===== config.mk =====
export PLATFORM = asap7
export DESIGN_NAME = parking_gate_ctrl_flat
export DESIGN_NICKNAME = d
export VERILOG_FILES = /design/src/rtl/parking_pkg.sv /design/src/rtl/parking_gate_ctrl_if.sv /design/src/rtl/parking_counter.sv /design/src/rtl/parking_gate_ctrl.sv /design/src/flat_wrapper.sv
export SDC_FILE = /design/constraint.sdc
export NUM_CORES = 1
export LEC_CHECK = 0
export ABC_AREA = 1
export BUFFER_PORTS_ARGS = -buffer_cell BUFx2_ASAP7_75t_R
export CORE_MARGIN = 2
export CORE_UTILIZATION = 45
export CORNER = TC
export DETAILED_ROUTE_END_ITERATION = 8
export PLACE_DENSITY = 0.68
export SYNTH_ARGS = -nofsm -noshare
export SYNTH_HDL_FRONTEND = slang
export SYNTH_SLANG_ARGS = --single-unit

===== constraint.sdc =====
# times in ps, capacitances in fF
create_clock -name clk -period 275 [get_ports clk]
set_clock_uncertainty 5 [all_clocks]
set_input_delay 55 -clock clk [delete_from_list [all_inputs] [get_ports clk]]
set_output_delay 55 -clock clk [all_outputs]
set_load 1 [all_outputs]

===== src/rtl/parking_pkg.sv =====
// Shared definitions for the parking gate controller.
//   - gate FSM state encoding (2 bits: IDLE=0, OPEN=1, DRAIN=2)
//   - default CAPACITY, CNT_W and GATE_TICKS values used by the modules
package parking_pkg;

  localparam logic [1:0] ST_IDLE  = 2'd0;
  localparam logic [1:0] ST_OPEN  = 2'd1;
  localparam logic [1:0] ST_DRAIN = 2'd2;

  typedef enum logic [1:0] {
    GATE_IDLE  = ST_IDLE,
    GATE_OPEN  = ST_OPEN,
    GATE_DRAIN = ST_DRAIN
  } gate_state_e;

  localparam int DEF_CAPACITY   = 15;
  localparam int DEF_CNT_W      = 4;
  localparam int DEF_GATE_TICKS = 100;

endpackage


===== src/rtl/parking_gate_ctrl_if.sv =====
// Signal bundle between the parking gate controller and its environment.
//   master : drives entry_req, enter, exit, clear; observes status
//   slave  : the controller; observes requests, drives gate_open, timeout,
//            count, full, empty, overflow_err, underflow_err, gate_state
// Handshake: there is no valid/ready pair here. entry_req is a level that
// stays high while a car waits; enter/exit are sampled every cycle and only
// their rising edges matter; clear is a one-cycle-or-longer synchronous
// command. gate_state is a debug view of the gate FSM.
interface parking_gate_ctrl_if #(
  parameter int CNT_W = parking_pkg::DEF_CNT_W
);
  logic             entry_req;
  logic             enter;
  logic             exit;
  logic             clear;
  logic             gate_open;
  logic             timeout;
  logic [CNT_W-1:0] count;
  logic             full;
  logic             empty;
  logic             overflow_err;
  logic             underflow_err;
  logic [1:0]       gate_state;

  modport master (
    output entry_req, enter, exit, clear,
    input  gate_open, timeout, count, full, empty,
           overflow_err, underflow_err, gate_state
  );

  modport slave (
    input  entry_req, enter, exit, clear,
    output gate_open, timeout, count, full, empty,
           overflow_err, underflow_err, gate_state
  );
endinterface


===== src/rtl/parking_counter.sv =====
// Occupancy counter: rising-edge detection on enter/exit, saturating count,
// full/empty decode, sticky overflow/underflow flags and synchronous clear.
// Ports:
//   clk, reset_n        clock, async active-low reset
//   enter, exit         car-passed indications (pulse or level)
//   clear               synchronous clear of count and error flags
//   enter_ev            registered-once entry event (used by the gate FSM)
//   count, full, empty  occupancy and its decodes
//   overflow_err, underflow_err  sticky error flags
module parking_counter #(
  parameter int CAPACITY = parking_pkg::DEF_CAPACITY,
  parameter int CNT_W    = parking_pkg::DEF_CNT_W
) (
  input  logic             clk,
  input  logic             reset_n,
  input  logic             enter,
  input  logic             exit,
  input  logic             clear,
  output logic             enter_ev,
  output logic [CNT_W-1:0] count,
  output logic             full,
  output logic             empty,
  output logic             overflow_err,
  output logic             underflow_err
);

  localparam logic [CNT_W-1:0] CAP = CNT_W'(CAPACITY);

  logic             enter_q, exit_q;
  // Arm bits stay low after reset until the input has been seen low, so a
  // level that was already high across reset release is not taken as an edge.
  logic             enter_arm_q, exit_arm_q;
  logic             exit_ev;
  logic [CNT_W-1:0] count_q;
  logic             ovf_q, unf_q;

  assign enter_ev = enter & ~enter_q & enter_arm_q;
  assign exit_ev  = exit  & ~exit_q  & exit_arm_q;

  always_ff @(posedge clk or negedge reset_n) begin
    if (!reset_n) begin
      enter_q     <= 1'b0;
      exit_q      <= 1'b0;
      enter_arm_q <= 1'b0;
      exit_arm_q  <= 1'b0;
      count_q     <= '0;
      ovf_q       <= 1'b0;
      unf_q       <= 1'b0;
    end else begin
      enter_q     <= enter;
      exit_q      <= exit;
      enter_arm_q <= enter_arm_q | ~enter;
      exit_arm_q  <= exit_arm_q  | ~exit;
      if (clear) begin
        count_q <= '0;
        ovf_q   <= 1'b0;
        unf_q   <= 1'b0;
      end else begin
        // Simultaneous entry and exit cancel: no change, no flag.
        case ({enter_ev, exit_ev})
          2'b10: begin
            if (count_q == CAP) ovf_q <= 1'b1;
            else                count_q <= count_q + CNT_W'(1);
          end
          2'b01: begin
            if (count_q == '0) unf_q <= 1'b1;
            else               count_q <= count_q - CNT_W'(1);
          end
          default: ;
        endcase
      end
    end
  end

  assign count         = count_q;
  assign full          = (count_q == CAP);
  assign empty         = (count_q == '0);
  assign overflow_err  = ovf_q;
  assign underflow_err = unf_q;

endmodule


===== src/rtl/parking_gate_ctrl.sv =====
// Parking entry gate controller: gate FSM (IDLE/OPEN/DRAIN) with an open
// timer, plus the occupancy counter sub-module.
// Ports:
//   clk      system clock
//   reset_n  async active-low reset
//   bus      parking_gate_ctrl_if.slave (requests in, gate/status out,
//            gate_state debug view of the FSM)
module parking_gate_ctrl
  import parking_pkg::*;
#(
  parameter int CAPACITY   = DEF_CAPACITY,
  parameter int CNT_W      = DEF_CNT_W,
  parameter int GATE_TICKS = DEF_GATE_TICKS
) (
  input  logic                  clk,
  input  logic                  reset_n,
  parking_gate_ctrl_if.slave    bus
);

  localparam int TW = (GATE_TICKS > 2) ? $clog2(GATE_TICKS) : 1;
  localparam logic [TW-1:0] TICKS_M1 = TW'(GATE_TICKS - 1);

  gate_state_e   state_q, state_d;
  logic [TW-1:0] timer_q, timer_d;
  logic          timeout_q, timeout_d;
  logic          enter_ev;
  logic          full;

  parking_counter #(
    .CAPACITY (CAPACITY),
    .CNT_W    (CNT_W)
  ) u_counter (
    .clk           (clk),
    .reset_n       (reset_n),
    .enter         (bus.enter),
    .exit          (bus.exit),
    .clear         (bus.clear),
    .enter_ev      (enter_ev),
    .count         (bus.count),
    .full          (full),
    .empty         (bus.empty),
    .overflow_err  (bus.overflow_err),
    .underflow_err (bus.underflow_err)
  );

  always_ff @(posedge clk or negedge reset_n) begin
    if (!reset_n) begin
      state_q   <= GATE_IDLE;
      timer_q   <= '0;
      timeout_q <= 1'b0;
    end else begin
      state_q   <= state_d;
      timer_q   <= timer_d;
      timeout_q <= timeout_d;
    end
  end

  always_comb begin
    state_d   = state_q;
    timer_d   = timer_q;
    timeout_d = 1'b0;
    case (state_q)
      GATE_IDLE: begin
        if (bus.entry_req && !full) begin
          state_d = GATE_OPEN;
          timer_d = TICKS_M1;
        end
      end
      GATE_OPEN: begin
        // A car passing wins over expiry in the same cycle: no timeout.
        if (enter_ev) begin
          state_d = GATE_DRAIN;
        end else if (timer_q == '0) begin
          state_d   = GATE_DRAIN;
          timeout_d = 1'b1;
        end else begin
          timer_d = timer_q - TW'(1);
        end
      end
      GATE_DRAIN: begin
        // Wait for the request to drop so one waiting car gets one opening.
        if (!bus.entry_req) state_d = GATE_IDLE;
      end
      default: begin
        state_d = GATE_IDLE;
        timer_d = '0;
      end
    endcase
  end

  assign bus.gate_open  = (state_q == GATE_OPEN);
  assign bus.timeout    = timeout_q;
  assign bus.full       = full;
  assign bus.gate_state = state_q;

endmodule

===== src/flat_wrapper.sv =====
// flat-port wrapper written by rule: the top's interface ports become plain ports
module parking_gate_ctrl_flat import parking_pkg::*;
#(
  parameter int CAPACITY   = DEF_CAPACITY,
  parameter int CNT_W      = DEF_CNT_W,
  parameter int GATE_TICKS = DEF_GATE_TICKS
)
  (clk, reset_n, bus_entry_req, bus_enter, bus_exit, bus_clear, bus_gate_open, bus_timeout, bus_count, bus_full, bus_empty, bus_overflow_err, bus_underflow_err, bus_gate_state);
  parking_gate_ctrl_if #(.CNT_W(CNT_W)) bus_i ();
  input  logic clk;
  input  logic reset_n;
  input wire logic [$bits(bus_i.entry_req)-1:0] bus_entry_req;
  input wire logic [$bits(bus_i.enter)-1:0] bus_enter;
  input wire logic [$bits(bus_i.exit)-1:0] bus_exit;
  input wire logic [$bits(bus_i.clear)-1:0] bus_clear;
  output wire logic [$bits(bus_i.gate_open)-1:0] bus_gate_open;
  output wire logic [$bits(bus_i.timeout)-1:0] bus_timeout;
  output wire logic [$bits(bus_i.count)-1:0] bus_count;
  output wire logic [$bits(bus_i.full)-1:0] bus_full;
  output wire logic [$bits(bus_i.empty)-1:0] bus_empty;
  output wire logic [$bits(bus_i.overflow_err)-1:0] bus_overflow_err;
  output wire logic [$bits(bus_i.underflow_err)-1:0] bus_underflow_err;
  output wire logic [$bits(bus_i.gate_state)-1:0] bus_gate_state;
  assign bus_i.entry_req = bus_entry_req;
  assign bus_i.enter = bus_enter;
  assign bus_i.exit = bus_exit;
  assign bus_i.clear = bus_clear;
  assign bus_gate_open = bus_i.gate_open;
  assign bus_timeout = bus_i.timeout;
  assign bus_count = bus_i.count;
  assign bus_full = bus_i.full;
  assign bus_empty = bus_i.empty;
  assign bus_overflow_err = bus_i.overflow_err;
  assign bus_underflow_err = bus_i.underflow_err;
  assign bus_gate_state = bus_i.gate_state;
  parking_gate_ctrl #(.CAPACITY(CAPACITY), .CNT_W(CNT_W), .GATE_TICKS(GATE_TICKS)) u_core (.clk(clk), .reset_n(reset_n), .bus(bus_i));
endmodule

=== After elaboration in Yosys (flattened, before gate mapping) ===
Index checks and enable logic that the tools add are counted.

* Input port bits: 6
* Register bits after elaboration: 20
* Word-level logic and storage cells: 73

* Reductions and logical operators: 15
* $add $sub $neg: 3
* Muxes and demuxes: 22
* Bitwise logic cells: 11
* Eq/ne operators: 12

{| class="wikitable"
|+ Operators with widths
! operator !! count
|-
| two-way mux 7 bit || 3
|-
| one-hot mux 7 bit (3 select lines) || 1
|-
| two-way mux 4 bit || 3
|-
| two-way mux 1 bit || 9
|-
| two-way mux 2 bit || 4
|-
| one-hot mux 4 bit (2 select lines) || 1
|-
| nonzero test 2 bit || 4
|-
| zero test 7 bit || 1
|-
| subtractor 7 x 1 -> 7 bit (second input constant) || 1
|-
| inequality test 2 bit (second input constant) || 3
|-
| inequality test 3 bit (second input constant) || 2
|-
| one-hot mux 2 bit (3 select lines) || 1
|-
| AND reduction 3 bit || 2
|-
| NOT 1 bit || 5
|-
| adder 4 x 1 -> 4 bit (second input constant) || 1
|-
| bitwise AND 1 bit || 4
|-
| == test 2 x 1 -> 1 bit (second input constant) || 2
|-
| == test 2 bit (second input constant) || 2
|-
| == test 4 bit (second input constant) || 1
|-
| zero test 4 bit || 1
|-
| AND reduction 2 bit || 2
|-
| AND reduction 4 bit || 1
|-
| subtractor 4 x 1 -> 4 bit (second input constant) || 1
|-
| inequality test 3 x 1 -> 1 bit (second input constant) || 1
|-
| other kinds (6) || 7
|}

=== Depth between registers and ports, before layout ===
Gate-level depths: netlist of run 1.

* Depth in word-level cells: 6
* Gate-level depth with buffers: 9
* Depth with buffers taken out: 9

=== Modules after synthesis ===
From an unflattened synthesis of run 1, not the netlist that was laid out.

* Cell total of the unflattened synthesis: 147
* Area total of the unflattened synthesis: 20.776 um^2

{| class="wikitable"
|+ Modules (own cells, without submodules)
! module !! area each (um^2) !! sequential area each (um^2) !! instances !! cells each
|-
| parking_counter || 10.585 || 3.791 || 1 || 69
|-
| parking_gate_ctrl || 10.191 || 3.791 || 1 || 78
|}

=== Worst setup path before layout of run 1 ===
No wires, ideal clock.

* Path type: flip-flop to flip-flop
* Start point: register u_core.state_q[1], in the netlist u_core.bus.gate_state[1]
* End point: register u_core.timer_q[0]
* Path slack: 2.3 ps
* Arrival time: 244.5 ps
* Required time: 246.8 ps
* Clock period less this slack: 272.7 ps
* Setup time: 23.2 ps
* Stages on the path, launching flop included: 9
* Cells stage by stage: DFFASRHQNx1 INVx6 NOR2x2 INVx4 NOR2x1 AO21x2 AOI21x1 NAND2x1 NAND2x1

* Word-level cells in the longest chain between the ends: 3
* Elaborated cells on any way between the ends: 9
* Those cells by class: 5 x eq/ne; 1 x mux; 1 x bitwise; 2 x reduce/logical

{| class="wikitable"
|+ RTL lines
! item !! line !! text
|-
| from (decl) || parking_gate_ctrl.sv:23 || <nowiki>gate_state_e state_q, state_d;</nowiki>
|-
| from (signal assigned) || parking_gate_ctrl.sv:52 || <nowiki>state_q <= state_d;</nowiki>
|-
| == test 2 x 1 -> 1 bit (*) || -- ||
|-
| via bus_gate_open || flat_wrapper.sv:16 || <nowiki>output wire logic [$bits(bus_i.gate_open)-1:0] bus_gate_open;</nowiki>
|-
| inequality test 2 bit (no source line) || -- ||
|-
| AND reduction 4 bit (no source line) || -- ||
|-
| to (signal assigned) || parking_gate_ctrl.sv:53 || <nowiki>timer_q <= timer_d;</nowiki>
|-
| to (decl) || parking_gate_ctrl.sv:24 || <nowiki>logic [TW-1:0] timer_q, timer_d;</nowiki>
|}

The timed path passes the listed nets; every way through them passes the cells marked *.
A chain may end at the register's enable or synchronous reset.

=== Worst setup path after layout of run 1 ===
* Start point: register u_core.u_counter.count_q[2], in the netlist u_core.u_counter.count[2]
* End point: output port bus_empty

* Word-level cells in the longest chain between the ends: 1

{| class="wikitable"
|+ RTL lines
! item !! line !! text
|-
| from (decl) || parking_counter.sv:34 || <nowiki>logic [CNT_W-1:0] count_q;</nowiki>
|-
| from (signal assigned) || parking_counter.sv:63 || <nowiki>else count_q <= count_q + CNT_W'(1);</nowiki>
|-
| from (signal assigned) || parking_counter.sv:67 || <nowiki>else count_q <= count_q - CNT_W'(1);</nowiki>
|-
| zero test 4 bit || parking_counter.sv:77 || <nowiki>assign empty = (count_q == '0);</nowiki>
|-
| to (decl) || flat_wrapper.sv:20 || <nowiki>output wire logic [$bits(bus_i.empty)-1:0] bus_empty;</nowiki>
|}

Every way passes these cells.

==> load_flow_metrics.sql, run 1 <==
INSERT INTO impl_metrics (metric_group, metric, value, unit) VALUES
('final_layout', 'nets', '209', ''),
('setup_path', 'crit-reg2reg-capture', 'u_core.timer_q[5]', ''),
('final_layout', 'fillerInstances', '211', ''),
('sta', 'finalWorstSetupSlack', '7.55', 'ps'),
('sta', 'fin_crit_share', '97.3', '%'),
('setup_path', 'first_element_of_the_critical_path', 'u_core.u_counter.count[2]', ''),
('detailed_routing', 'routed_via_density', '5.43', ''),
('final_layout', 'multi_input_comb_area', '9.99', 'um^2'),
('setup_path', 'critical_path_capture_point', 'bus_empty', ''),
('final_layout', 'num_antenna_cells', '0', ''),
('cts', 'numCtsBuffers', '3', ''),
('placed_design', 'post_dp_cell_area', '23.4', 'um^2'),
('cts', 'clock-sinks', '20', ''),
('synth', 'distinct_cell_type_count_of_the_synthesized_netlist', '26', ''),
('global_routing', 'vias_in_the_first_global_route', '1320', ''),
('detailed_routing', 'route.vias.total', '1342', ''),
('detailed_routing', 'route.final.wire_length', '351', 'um'),
('setup_path', 'cp_data_required_time', '215', 'ps'),
('final_layout', 'layout-drive-gt1-share', '35.3', '%'),
('final_layout', 'regArea', '7.58', 'um^2'),
('sta', 'worst-slew-pin-transition', '89.8', 'ps'),
('setup_path', 'critPathMaxFanout', '2', ''),
('global_routing', 'global_route_wire_length_before_repair', '601', 'um'),
('pwr', 'power.ir.vdd_worst', '5.10', 'mV'),
('sta', 'fin_crit', '267', 'ps'),
('pwr', 'total_leakage_power', '18.0', 'nW'),
('synth', 'syn-mean-instance-area', '0.136', 'um^2'),
('placed_design', 'detailedPlacementHpwl', '288', 'um'),
('setup_path', 'crit_path_end_kind', 'output port', ''),
('detailed_routing', 'drt_iter0_markers', '8', ''),
('final_layout', 'syn2layout_area_growth', '29.0', '%'),
('die', 'floorplan.initialDensity', '48.0', '%'),
('final_layout', 'finish.instance_area', '24.7', 'um^2'),
('detailed_routing', 'routed_wire_length_per_instance', '1.42', 'um'),
('cts', 'tritoncts', 'built', ''),
('synth', 'synth-seq-cells', '20', ''),
('setup_path', 'worst-endpoint-arrival', '207', 'ps'),
('worst_hold_path', 'min_path_type', 'primary input to flip-flop', ''),
('die', 'die_w', '10.5', 'um'),
('detailed_routing', 'drt_pre_antenna_iters', '3', ''),
('global_routing', 'grt_start_max_net_pins', '21', ''),
('placed_design', 'port-buffer-count', '17', ''),
('synth', 'seq_area_frac_synth', '39.5', '%'),
('cts', 'cts.path.max_buffers', '2', ''),
('setup_path', 'r2r_slack', '12', 'ps'),
('die', 'die_area', '111', 'um^2'),
('detailed_routing', 'route.antenna.remaining_nets', '0', ''),
('die', 'io-pin-count', '18', ''),
('sta', 'whs', '4.29', 'ps'),
('placed_design', 'place_congestion', '0.509', ''),
('detailed_routing', 'drc_errors', '0', ''),
('die', 'row_count', '23', ''),
('sta', 'finalHoldViolCount', '0', ''),
('cts', 'worst_skew_late_latency', '47', 'ps'),
('cts', 'cts_root_buf', 'BUFx2_ASAP7_75t_R', ''),
('synth', 'synth.cell_area', '19.2', 'um^2'),
('sta', 'timing_max_transition_violations_final', '0', ''),
('setup_path', 'worst_r2r_path_depth', '7', ''),
('detailed_routing', 'm3_routed_length', '180', 'um'),
('detailed_routing', 'm2Wirelength', '136', 'um'),
('cts', 'htreeDepth', '1', ''),
('cts', 'cts.clk_slew.worst_paths', '35', 'ps'),
('sta', 'rsz0062_at_grt', 'yes', ''),
('die', 'floorplan.core_area', '39.9', 'um^2'),
('die', 'chipHeight', '10.5', 'um'),
('global_routing', 'overflow', '0', ''),
('synth', 'count_of_mapped_cells_out_of_synthesis', '141', ''),
('flow_run', 'drv_cap', '0', ''),
('setup_path', 'crit-reg2reg-launch', 'u_core.bus.gate_state[1]', ''),
('detailed_routing', 'routed-wl-m4', '26', 'um'),
('synth', 'ys_warn_count', '1', ''),
('pwr', 'power-per-cell-area', '18200', 'nW/um^2'),
('placed_design', 'placement.setup.worst_slack', '11.0', 'ps'),
('sta', 'maxSlewHeadroom', '71.9', '%'),
('sta', 'finalSetupViolations', '0', ''),
('setup_path', 'worstSetupStartpointType', 'flip-flop', ''),
('status', 'result_of_the_run', 'complete, no violations', ''),
('sta', 'max_freq', '3740', 'MHz'),
('global_routing', 'grt.total_usage', '4.15', '%'),
('setup_path', 'worst-setup-path-type', 'flip-flop to output port', '');
-- repair_timing --
item,4_1_cts,5_1_grt
setup buffers,3,4
endpoints found under the hold margin,0,1
pin swaps,1,4
hold buffers,0,1
gates resized for setup,1,6
setup endpoints to repair,2,11
-- worst min path at each step --
stage	from	to	cells past startpoint
4_1_cts	bus_exit	u_core.u_counter.exit_q	1
5_1_grt	bus_enter	u_core.u_counter.enter_q	1
2_1_floorplan	reset_n	u_core.bus.gate_state[0]	0
3_5_place_dp	u_core.u_counter.enter_arm_q	u_core.u_counter.enter_arm_q	1
3_3_place_gp	u_core.u_counter.enter_arm_q	u_core.u_counter.enter_arm_q	1
6_report	bus_enter	u_core.u_counter.enter_q	1
-- per-layer routing --
| layer | vias up | share of wire [%] | track usage [%] |
|---|---|---|---|
| M1 | 530 | - | - |
| M2 | 745 | 39 | 8.94 |
| M3 | 54 | 51 | 8.58 |
| M4 | 13 | 7.4 | 1.53 |
| M5 | 0 | 2.3 | 1.01 |
| M6 | 0 | 0 | 0 |
| M7 | - | 0 | 0 |
-- through the flow --
stage | instances | total power, W | utilization, % | setup TNS (ps)
2_1_floorplan | 160 | 0.000331 | - | 0
3_3_place_gp | 235 | 0.000380 | 58.6 | 0
3_5_place_dp | 235 | 0.000382 | 58.6 | 0
4_1_cts | 242 | 0.000438 | 60.3 | -0.172
5_1_grt | 247 | 0.000471 | 62.0 | -2.66
6_report | 247 | 0.000450 | 62.0 | 0
-- flip-flops by register name (all words and copies together) (netlist names) --
signal / cells
u_core.timer_q: 7
u_core.u_counter.count: 4
u_core.bus.gate_state: 2
u_core.bus.timeout: 1
u_core.u_counter.enter_arm_q: 1
u_core.u_counter.enter_q: 1
u_core.u_counter.exit_arm_q: 1
u_core.u_counter.exit_q: 1
u_core.u_counter.overflow_err: 1
u_core.u_counter.underflow_err: 1
-- Yosys cell counts, drive strengths merged --
library cell	count	area, um^2
NAND2	33	2.89
INV	27	1.33
DFFASRHQN	20	7.58
NAND3	8	1.41
AND2	7	0.612
NOR2	7	0.671
AOI21	6	0.700
OA21	6	0.612
OAI21	6	0.700
AO21	4	0.379
AND3	3	0.262
OR3	3	0.262
XOR2	3	0.481
BUF	2	0.408
NOR3	2	0.321
AO221	1	0.146
FA	1	0.204
TIEHI	1	0.0437
XNOR2	1	0.160
-- kinds of logic (layout without fill, tap and decap cells) --
family                   after synthesis  count (layout)  share of synthesized area [%]
AND/OR/NAND/NOR                       63              63                           33.5
buffers and inverters                 29              70                           9.05
AO/OA/AOI/OAI                         23              23                           13.2
flip-flops                            20              20                           39.5
XOR/XNOR                               4               4                           3.35
adder cells (fa/ha/maj)                1               1                           1.06
other                                  1              20                          0.228
-- worst max-delay path, cell delays in order, from the launching register on --
cell                     delay [ps]
DFFASRHQNx1_ASAP7_75t_R          66
BUFx3_ASAP7_75t_R                25
AND3x4_ASAP7_75t_R               30
NAND2x2_ASAP7_75t_R              13
INVx2_ASAP7_75t_R                 9
BUFx3_ASAP7_75t_R                18
-- placed cells by master (no fill, tap or decap), drive strengths merged, types with 4 or more instances in the layout --
master / n
OA21: 6
AO21: 4
DFFASRHQN: 20
INV: 27
AND2: 7
TIEHI: 20
BUF: 43
NOR2: 7
AOI21: 6
NAND2: 33
NAND3: 8
OAI21: 6
-- layout make-up --
type                    count  share of cell area, %
repair buffers             39                   13.0
clock buffers               4                   1.59
tie cells                  20                   3.54
inverters                  27                   5.42
well taps                  46                   5.42
multi-input cells          91                   40.4
flip-flops and latches     20                   30.6
-- report_power, final --
group	leakage, nW	switching (W)	internal [W]
Clock	0.443	0.0000266	0.0000234
Combinational	14.3	0.000155	0.000128
Sequential	3.29	0.0000191	0.0000985
Total	18.0	0.000200	0.000250
Power figures use the tool's default switching activity.
==> run 2, diff against run 1 <==
--- a/config.mk
+++ b/config.mk
@@ -6,12 +6,11 @@
 export NUM_CORES = 1
 export LEC_CHECK = 0
 export ABC_AREA = 1
-export BUFFER_PORTS_ARGS = -buffer_cell BUFx2_ASAP7_75t_R
 export CORE_MARGIN = 2
 export CORE_UTILIZATION = 45
 export CORNER = TC
 export DETAILED_ROUTE_END_ITERATION = 8
-export PLACE_DENSITY = 0.68
+export DONT_BUFFER_PORTS = 1
 export SYNTH_ARGS = -nofsm -noshare
 export SYNTH_HDL_FRONTEND = slang
 export SYNTH_SLANG_ARGS = --single-unit
==> run 2 against run 1 <==
Sequential cell count stayed put. Combinational power is 12% lower. Cell count is 8.1% lower. Fmax is 0.62% higher. Worst hold slack better by 0.39 ps. Worst setup slack better by 1.7 ps. Critical endpoint is now u_core.timer_q[4]. Largest cell class unchanged. Largest power group unchanged.
==> load_flow_metrics.sql, run 2 (synthesized netlist as in run 1, its figures left out) <==
INSERT INTO impl_metrics (metric_group, metric, value, unit) VALUES
('global_routing', 'global_route_wire_length_before_repair', '555', 'um'),
('die', 'die_area', '111', 'um^2'),
('final_layout', 'registers.top_by_ff_count', 'u_core.timer_q', ''),
('setup_path', 'crit-reg2reg-launch', 'u_core.bus.gate_state[1]', ''),
('final_layout', 'multi_input_comb_area', '9.93', 'um^2'),
('sta', 'tns', '0', 'ps'),
('flow_run', 'drv_cap', '0', ''),
('setup_path', 'worst-setup-path-type', 'flip-flop to flip-flop', ''),
('cts', 'worst_skew_late_latency', '47', 'ps'),
('detailed_routing', 'route.top_layer_used', 'M5', ''),
('cts', 'cts.clk_slew.worst_paths', '37', 'ps'),
('final_layout', 'nets', '189', ''),
('final_layout', 'layout-drive-gt1-share', '27.6', '%'),
('detailed_routing', 'm3_routed_length', '166', 'um'),
('setup_path', 'critical_path.n_buffers_inverters', '1', ''),
('worst_hold_path', 'whs_endpoint', 'u_core.u_counter.overflow_err', ''),
('final_layout', 'mostFrequentLayoutCell', 'NAND2x1_ASAP7_75t_R', ''),
('sta', 'rsz0062_at_grt', 'no', ''),
('setup_path', 'worst_path_largest_cell_delay', '81', 'ps'),
('placed_design', 'placed_cells_incl_taps', '217', ''),
('sta', 'max_freq', '3760', 'MHz'),
('cts', 'numCtsBuffers', '3', ''),
('final_layout', 'regArea', '7.58', 'um^2'),
('detailed_routing', 'route.antenna.remaining_nets', '0', ''),
('final_layout', 'layout.core_utilization', '57.8', '%'),
('sta', 'fin_crit', '266', 'ps'),
('worst_hold_path', 'min-delay-start', 'bus_clear', ''),
('sta', 'maxSlewHeadroom', '72.4', '%'),
('detailed_routing', 'routed-wl-m4', '34', 'um'),
('cts', 'htreeDepth', '1', ''),
('die', 'io-pin-count', '18', ''),
('setup_path', 'worst_r2r_path_depth', '7', ''),
('setup_path', 'crit-reg2reg-capture', 'u_core.timer_q[4]', ''),
('setup_path', 'worstSetupStartpointType', 'flip-flop', ''),
('detailed_routing', 'm2Wirelength', '120', 'um'),
('placed_design', 'detailedPlacementHpwl', '273', 'um'),
('detailed_routing', 'routed_via_density', '5.38', ''),
('setup_path', 'crit_path_end_kind', 'flip-flop', ''),
('pwr', 'power.ir.vdd_worst', '5.43', 'mV'),
('pwr', 'power-per-cell-area', '18100', 'nW/um^2'),
('setup_path', 'cp_data_required_time', '302', 'ps'),
('setup_path', 'critPathMostFrequentCell', 'NAND2x1_ASAP7_75t_R', ''),
('sta', 'finalHoldViolCount', '0', ''),
('setup_path', 'r2r_slack', '9', 'ps'),
('global_routing', 'vias_in_the_first_global_route', '1219', ''),
('global_routing', 'grt.total_usage', '3.87', '%'),
('die', 'die_w', '10.5', 'um'),
('sta', 'worst-slew-pin-transition', '88.4', 'ps'),
('setup_path', 'worst-endpoint-arrival', '292', 'ps'),
('pwr', 'total_leakage_power', '15.4', 'nW'),
('cts', 'tritoncts', 'built', ''),
('sta', 'timing_max_transition_violations_final', '0', ''),
('final_layout', 'num_antenna_cells', '0', ''),
('die', 'floorplan.core_area', '39.9', 'um^2'),
('setup_path', 'dominant_delay_contributor_by_cell_family_on_the_critical_path', 'flip-flops', ''),
('setup_path', 'critical_path.cell_chain', 'BUFx3, AND2x4, NAND2x2, AO21x2, AOI21x1, NAND2x1, NAND2x1', ''),
('status', 'result_of_the_run', 'complete, no violations', ''),
('final_layout', 'mostFrequentLayoutCells', '32 x NAND2x1_ASAP7_75t_R, 22 x INVx1_ASAP7_75t_R, 20 x DFFASRHQNx1_ASAP7_75t_R, 20 x TIEHIx1_ASAP7_75t_R, 14 x BUFx3_ASAP7_75t_R', ''),
('global_routing', 'grt_start_max_net_pins', '21', ''),
('sta', 'fin_crit_share', '96.7', '%'),
('final_layout', 'fillerInstances', '226', ''),
('die', 'chipHeight', '10.5', 'um'),
('setup_path', 'critPathMaxFanout', '6', ''),
('die', 'floorplan.initialDensity', '48.0', '%'),
('cts', 'clock-sinks', '20', ''),
('final_layout', 'layoutNonFillerInstCount', '227', ''),
('setup_path', 'cpMaxStageDelayCell', 'DFFASRHQNx1_ASAP7_75t_R', ''),
('placed_design', 'place_congestion', '0.530', ''),
('final_layout', 'largest_register_ff_count', '7', ''),
('worst_hold_path', 'min_path_type', 'primary input to flip-flop', ''),
('detailed_routing', 'drt_iter0_markers', '10', ''),
('die', 'row_count', '23', ''),
('placed_design', 'port-buffer-count', '0', ''),
('final_layout', 'syn2layout_area_growth', '20.2', '%'),
('worst_hold_path', 'hold_depth', '2', ''),
('detailed_routing', 'drt_pre_antenna_iters', '4', ''),
('cts', 'cts_root_buf', 'BUFx2_ASAP7_75t_R', ''),
('detailed_routing', 'route.vias.total', '1222', ''),
('sta', 'finalSetupViolations', '0', ''),
('cts', 'cts.path.max_buffers', '2', ''),
('detailed_routing', 'routed_wire_length_per_instance', '1.46', 'um'),
('detailed_routing', 'route.final.wire_length', '331', 'um'),
('global_routing', 'overflow', '0', ''),
('detailed_routing', 'drc_errors', '0', '');
run 2: power by group:
part | total [W] | leakage (nW) | switching [W] | internal (W)
Combinational | 0.000248 | 11.6 | 0.000144 | 0.000104
Sequential | 0.000119 | 3.29 | 0.0000204 | 0.0000985
Clock | 0.0000506 | 0.443 | 0.0000271 | 0.0000235
run 2: worst max-delay path by stage:
| stage | startpoint | to | slack [ps] | cells after the start |
|---|---|---|---|---|
| after detailed placement | u_core.bus.gate_state[1] | u_core.timer_q[3] | 8 | 7 |
| after CTS | u_core.bus.gate_state[1] | u_core.timer_q[3] | 6 | 7 |
| after global placement | u_core.bus.gate_state[1] | u_core.timer_q[3] | 10 | 7 |
| after floorplan | u_core.bus.gate_state[1] | u_core.timer_q[0] | 2 | 8 |
| final | u_core.bus.gate_state[1] | u_core.timer_q[4] | 9 | 7 |
| after global routing | u_core.bus.gate_state[1] | u_core.timer_q[2] | 0.3 | 7 |
run 2: timing repair:
item	in CTS	in global routing
resized for setup	0	3
endpoints found under the setup margin	0	9
hold buffers	5	0
endpoints found under the hold margin	24	0
setup buffers	0	1
run 2: metrics by stage:
step	power, W	hold slack (ps)	setup WS [ps]	cell area (um^2)
after detailed placement	0.000364	29.4	8.23	22.1
after CTS	0.000417	4.41	5.74	22.8
after global placement	0.000362	29.4	10.2	22.1
after global routing	0.000437	1.21	0.275	23.1
after floorplan	0.000331	28.8	2.33	20.0
final	0.000418	4.68	9.21	23.1
run 2: final cells by class:
type | instances | share of cell area, %
inverter | 27 | 5.82
sequential | 20 | 32.9
timing repair buffer | 19 | 6.89
tap | 46 | 5.82
tie | 20 | 3.80
clock buffer | 4 | 1.71
multi-input combinational | 91 | 43.1
run 2: routing by layer:
| metal | up-vias | GRT usage [%] |
|---|---|---|
| M5 | 0 | 1.05 |
| M6 | 0 | 0 |
| M7 | - | 0 |
| M1 | 490 | - |
| M2 | 676 | 7.43 |
| M3 | 46 | 8.08 |
| M4 | 10 | 2.26 |
run 2: worst register-to-register path, stage delays in order (launching register included):
cell	delay (ps)
DFFASRHQNx1_ASAP7_75t_R	81
BUFx3_ASAP7_75t_R	32
AND2x4_ASAP7_75t_R	22
NAND2x2_ASAP7_75t_R	8
AO21x2_ASAP7_75t_R	31
AOI21x1_ASAP7_75t_R	39
NAND2x1_ASAP7_75t_R	18
NAND2x1_ASAP7_75t_R	15
==> run 3, diff against run 2 <==
--- a/config.mk
+++ b/config.mk
@@ -11,6 +11,7 @@
 export CORNER = TC
 export DETAILED_ROUTE_END_ITERATION = 8
 export DONT_BUFFER_PORTS = 1
+export PLACE_DENSITY = 0.71
 export SYNTH_ARGS = -nofsm -noshare
 export SYNTH_HDL_FRONTEND = slang
 export SYNTH_SLANG_ARGS = --single-unit
==> constraint.sdc (replaced) <==
# times in ps, capacitances in fF
create_clock -name clk -period 310 [get_ports clk]
set_clock_uncertainty 5 [all_clocks]
set_input_delay 62 -clock clk [delete_from_list [all_inputs] [get_ports clk]]
set_output_delay 62 -clock clk [all_outputs]
set_load 1 [all_outputs]
==> run 3 against run 2 <==
Via count decreased by 2.3%. Power is 17% lower. Global-route usage about the same. Sequential power shrank 8%. Core utilization is 2.9 points lower. Worst setup slack improved by 15 ps. Sequential cell count is the same. Critical endpoint is now u_core.u_counter.count[2].
==> load_flow_metrics.sql, run 3 (synthesized netlist as in run 1, its figures left out) <==
INSERT INTO impl_metrics (metric_group, metric, value, unit) VALUES
('status', 'result_of_the_run', 'complete, no violations', ''),
('final_layout', 'syn2layout_area_growth', '14.2', '%'),
('final_layout', 'mostFrequentLayoutCell', 'NAND2x1_ASAP7_75t_R', ''),
('final_layout', 'num_antenna_cells', '0', ''),
('detailed_routing', 'drc_errors', '0', ''),
('flow_run', 'drv_cap', '0', ''),
('cts', 'post-cts-setup-buffer-count', '0', ''),
('final_layout', 'regArea', '7.58', 'um^2'),
('sta', 'maxSlewHeadroom', '73.0', '%'),
('global_routing', 'grt_start_max_net_pins', '21', ''),
('cts', 'tritoncts', 'built', ''),
('worst_hold_path', 'min_path_type', 'primary input to flip-flop', ''),
('global_routing', 'overflow', '0', ''),
('placed_design', 'place_congestion', '0.500', ''),
('sta', 'fin_crit', '285', 'ps'),
('cts', 'htreeDepth', '1', ''),
('sta', 'timing_max_transition_violations_final', '0', ''),
('global_routing', 'global_route_wire_length_before_repair', '557', 'um'),
('final_layout', 'fillerInstances', '213', ''),
('detailed_routing', 'drt_pre_antenna_iters', '4', ''),
('placed_design', 'port-buffer-count', '0', ''),
('setup_path', 'cp_data_required_time', '333', 'ps'),
('setup_path', 'critPathMaxFanout', '5', ''),
('cts', 'cts.path.max_buffers', '2', ''),
('setup_path', 'critical_path.cell_chain', 'INVx1, NAND3x2, INVx1, NOR2x1, FAx1, XOR2x2, XOR2x2, OAI21x1', ''),
('cts', 'clock-sinks', '20', ''),
('sta', 'tns', '0', 'ps'),
('placed_design', 'detailedPlacementHpwl', '263', 'um'),
('die', 'die_w', '10.5', 'um'),
('cts', 'numCtsBuffers', '3', ''),
('cts', 'cts_root_buf', 'BUFx2_ASAP7_75t_R', ''),
('final_layout', 'largest_register_ff_count', '7', ''),
('cts', 'cts_repair_resize_count', '0', ''),
('global_routing', 'vias_in_the_first_global_route', '1181', ''),
('setup_path', 'worst_path_largest_cell_delay', '67', 'ps'),
('final_layout', 'nets', '179', ''),
('detailed_routing', 'route.vias.total', '1194', ''),
('detailed_routing', 'route.antenna.remaining_nets', '0', ''),
('final_layout', 'mostFrequentLayoutCells', '33 x NAND2x1_ASAP7_75t_R, 23 x INVx1_ASAP7_75t_R, 20 x DFFASRHQNx1_ASAP7_75t_R, 20 x TIEHIx1_ASAP7_75t_R', ''),
('die', 'row_count', '23', ''),
('setup_path', 'crit_path_end_kind', 'flip-flop', ''),
('sta', 'fin_crit_share', '92.1', '%'),
('final_layout', 'layout-drive-gt1-share', '21.8', '%'),
('final_layout', 'registers.top_by_ff_count', 'u_core.timer_q', ''),
('detailed_routing', 'route.final.wire_length', '326', 'um'),
('global_routing', 'grt.total_usage', '3.87', '%'),
('setup_path', 'worstSetupStartpointType', 'flip-flop', ''),
('setup_path', 'worst-endpoint-arrival', '309', 'ps'),
('setup_path', 'cpMaxStageDelayCell', 'DFFASRHQNx1_ASAP7_75t_R', ''),
('detailed_routing', 'routed_via_density', '5.53', ''),
('sta', 'finalSetupViolations', '0', ''),
('final_layout', 'layout.core_utilization', '54.9', '%'),
('cts', 'ctsHoldBuffers', '3', ''),
('detailed_routing', 'routed_wire_length_per_instance', '1.51', 'um'),
('die', 'chipHeight', '10.5', 'um'),
('die', 'die_area', '111', 'um^2'),
('sta', 'worst-slew-pin-transition', '86.3', 'ps'),
('sta', 'max_freq', '3500', 'MHz'),
('die', 'io-pin-count', '18', ''),
('cts', 'worst_skew_late_latency', '45', 'ps'),
('sta', 'rsz0062_at_grt', 'no', ''),
('pwr', 'total_leakage_power', '13.6', 'nW'),
('pwr', 'power-per-cell-area', '15800', 'nW/um^2'),
('pwr', 'total_power', '0.000346', 'W'),
('die', 'floorplan.core_area', '39.9', 'um^2'),
('sta', 'finalWorstSetupSlack', '24.5', 'ps'),
('pwr', 'power.ir.vdd_worst', '3.85', 'mV'),
('final_layout', 'multi_input_comb_area', '9.81', 'um^2'),
('sta', 'finalHoldViolCount', '0', ''),
('cts', 'cts.clk_slew.worst_paths', '33', 'ps'),
('setup_path', 'worst-setup-path-type', 'flip-flop to flip-flop', ''),
('detailed_routing', 'drt_iter0_markers', '30', ''),
('placed_design', 'placement.setup.worst_slack', '24.6', 'ps'),
('die', 'floorplan.initialDensity', '48.0', '%');
## run 3: cell count changes in the layout (fill, tap and decap cells not counted)
| cell | delta |
|---|---|
| BUFx8_ASAP7_75t_R | -1 |
| BUFx3_ASAP7_75t_R | -8 |
| AND2x2_ASAP7_75t_R | +1 |
| INVx2_ASAP7_75t_R | -1 |
| INVx1_ASAP7_75t_R | +1 |
| NAND2x1_ASAP7_75t_R | +1 |
| BUFx2_ASAP7_75t_R | -2 |
| AND2x4_ASAP7_75t_R | -1 |
| NAND2x2_ASAP7_75t_R | -1 |
## run 3: worst max-delay path, delay by kind of cell (launching register included)
kind | cells | cell delay (ps)
simple gates | 2 | 50
buf+inv | 2 | 38
fa+ha+maj | 1 | 28
compound gates | 1 | 11
flops | 1 | 67
xor+xnor | 2 | 67
## run 3: routing by layer
layer | vias to the layer above | wire, um | global-route usage [%]
M3 | 61 | 151 | 7.22
M5 | 0 | 15 | 1.46
M2 | 651 | 125 | 8.41
M4 | 13 | 35 | 1.82
M1 | 469 | - | -
M6 | 0 | 0 | 0
M7 | - | 0 | 0
## run 3: stage by stage
step | std cells | hold slack (ps) | area, um^2
2_1_floorplan | 160 | 35.8 | 20.0
3_5_place_dp | 210 | 36.4 | 21.5
4_1_cts | 216 | 7.20 | 21.9
3_3_place_gp | 210 | 36.4 | 21.5
5_1_grt | 216 | 4.73 | 21.9
6_report | 216 | 8.17 | 21.9
## run 3: worst paths after layout
path / depth (start not counted) / slack, ps / end / startpoint
max in group asynchronous: 1 / 259 / u_core.u_counter.underflow_err / reset_n
worst min register to register: 1 / 47 / u_core.u_counter.enter_arm_q / u_core.u_counter.enter_arm_q
worst min-delay path: 1 / 8 / u_core.u_counter.exit_q / bus_exit
min in group asynchronous: 1 / 15 / u_core.bus.timeout / reset_n
worst max-delay path: 8 / 25 / u_core.u_counter.count[2] / u_core.u_counter.enter_arm_q
worst max register to register: 8 / 25 / u_core.u_counter.count[2] / u_core.u_counter.enter_arm_q
## run 3: layout make-up
cell class / count / share of cell area, %
Sequential cell: 20 / 34.6
Tap cell: 46 / 6.13
Tie cell: 20 / 3.99
Inverter: 27 / 6.06
Clock buffer: 3 / 0.999
Timing Repair Buffer: 9 / 3.40
Multi-Input combinational cell: 91 / 44.8
## run 3: power by group
part           internal, W  switching (W)   total, W
Sequential       0.0000875      0.0000224   0.000110
Clock            0.0000101      0.0000221  0.0000322
Combinational    0.0000818       0.000122   0.000203
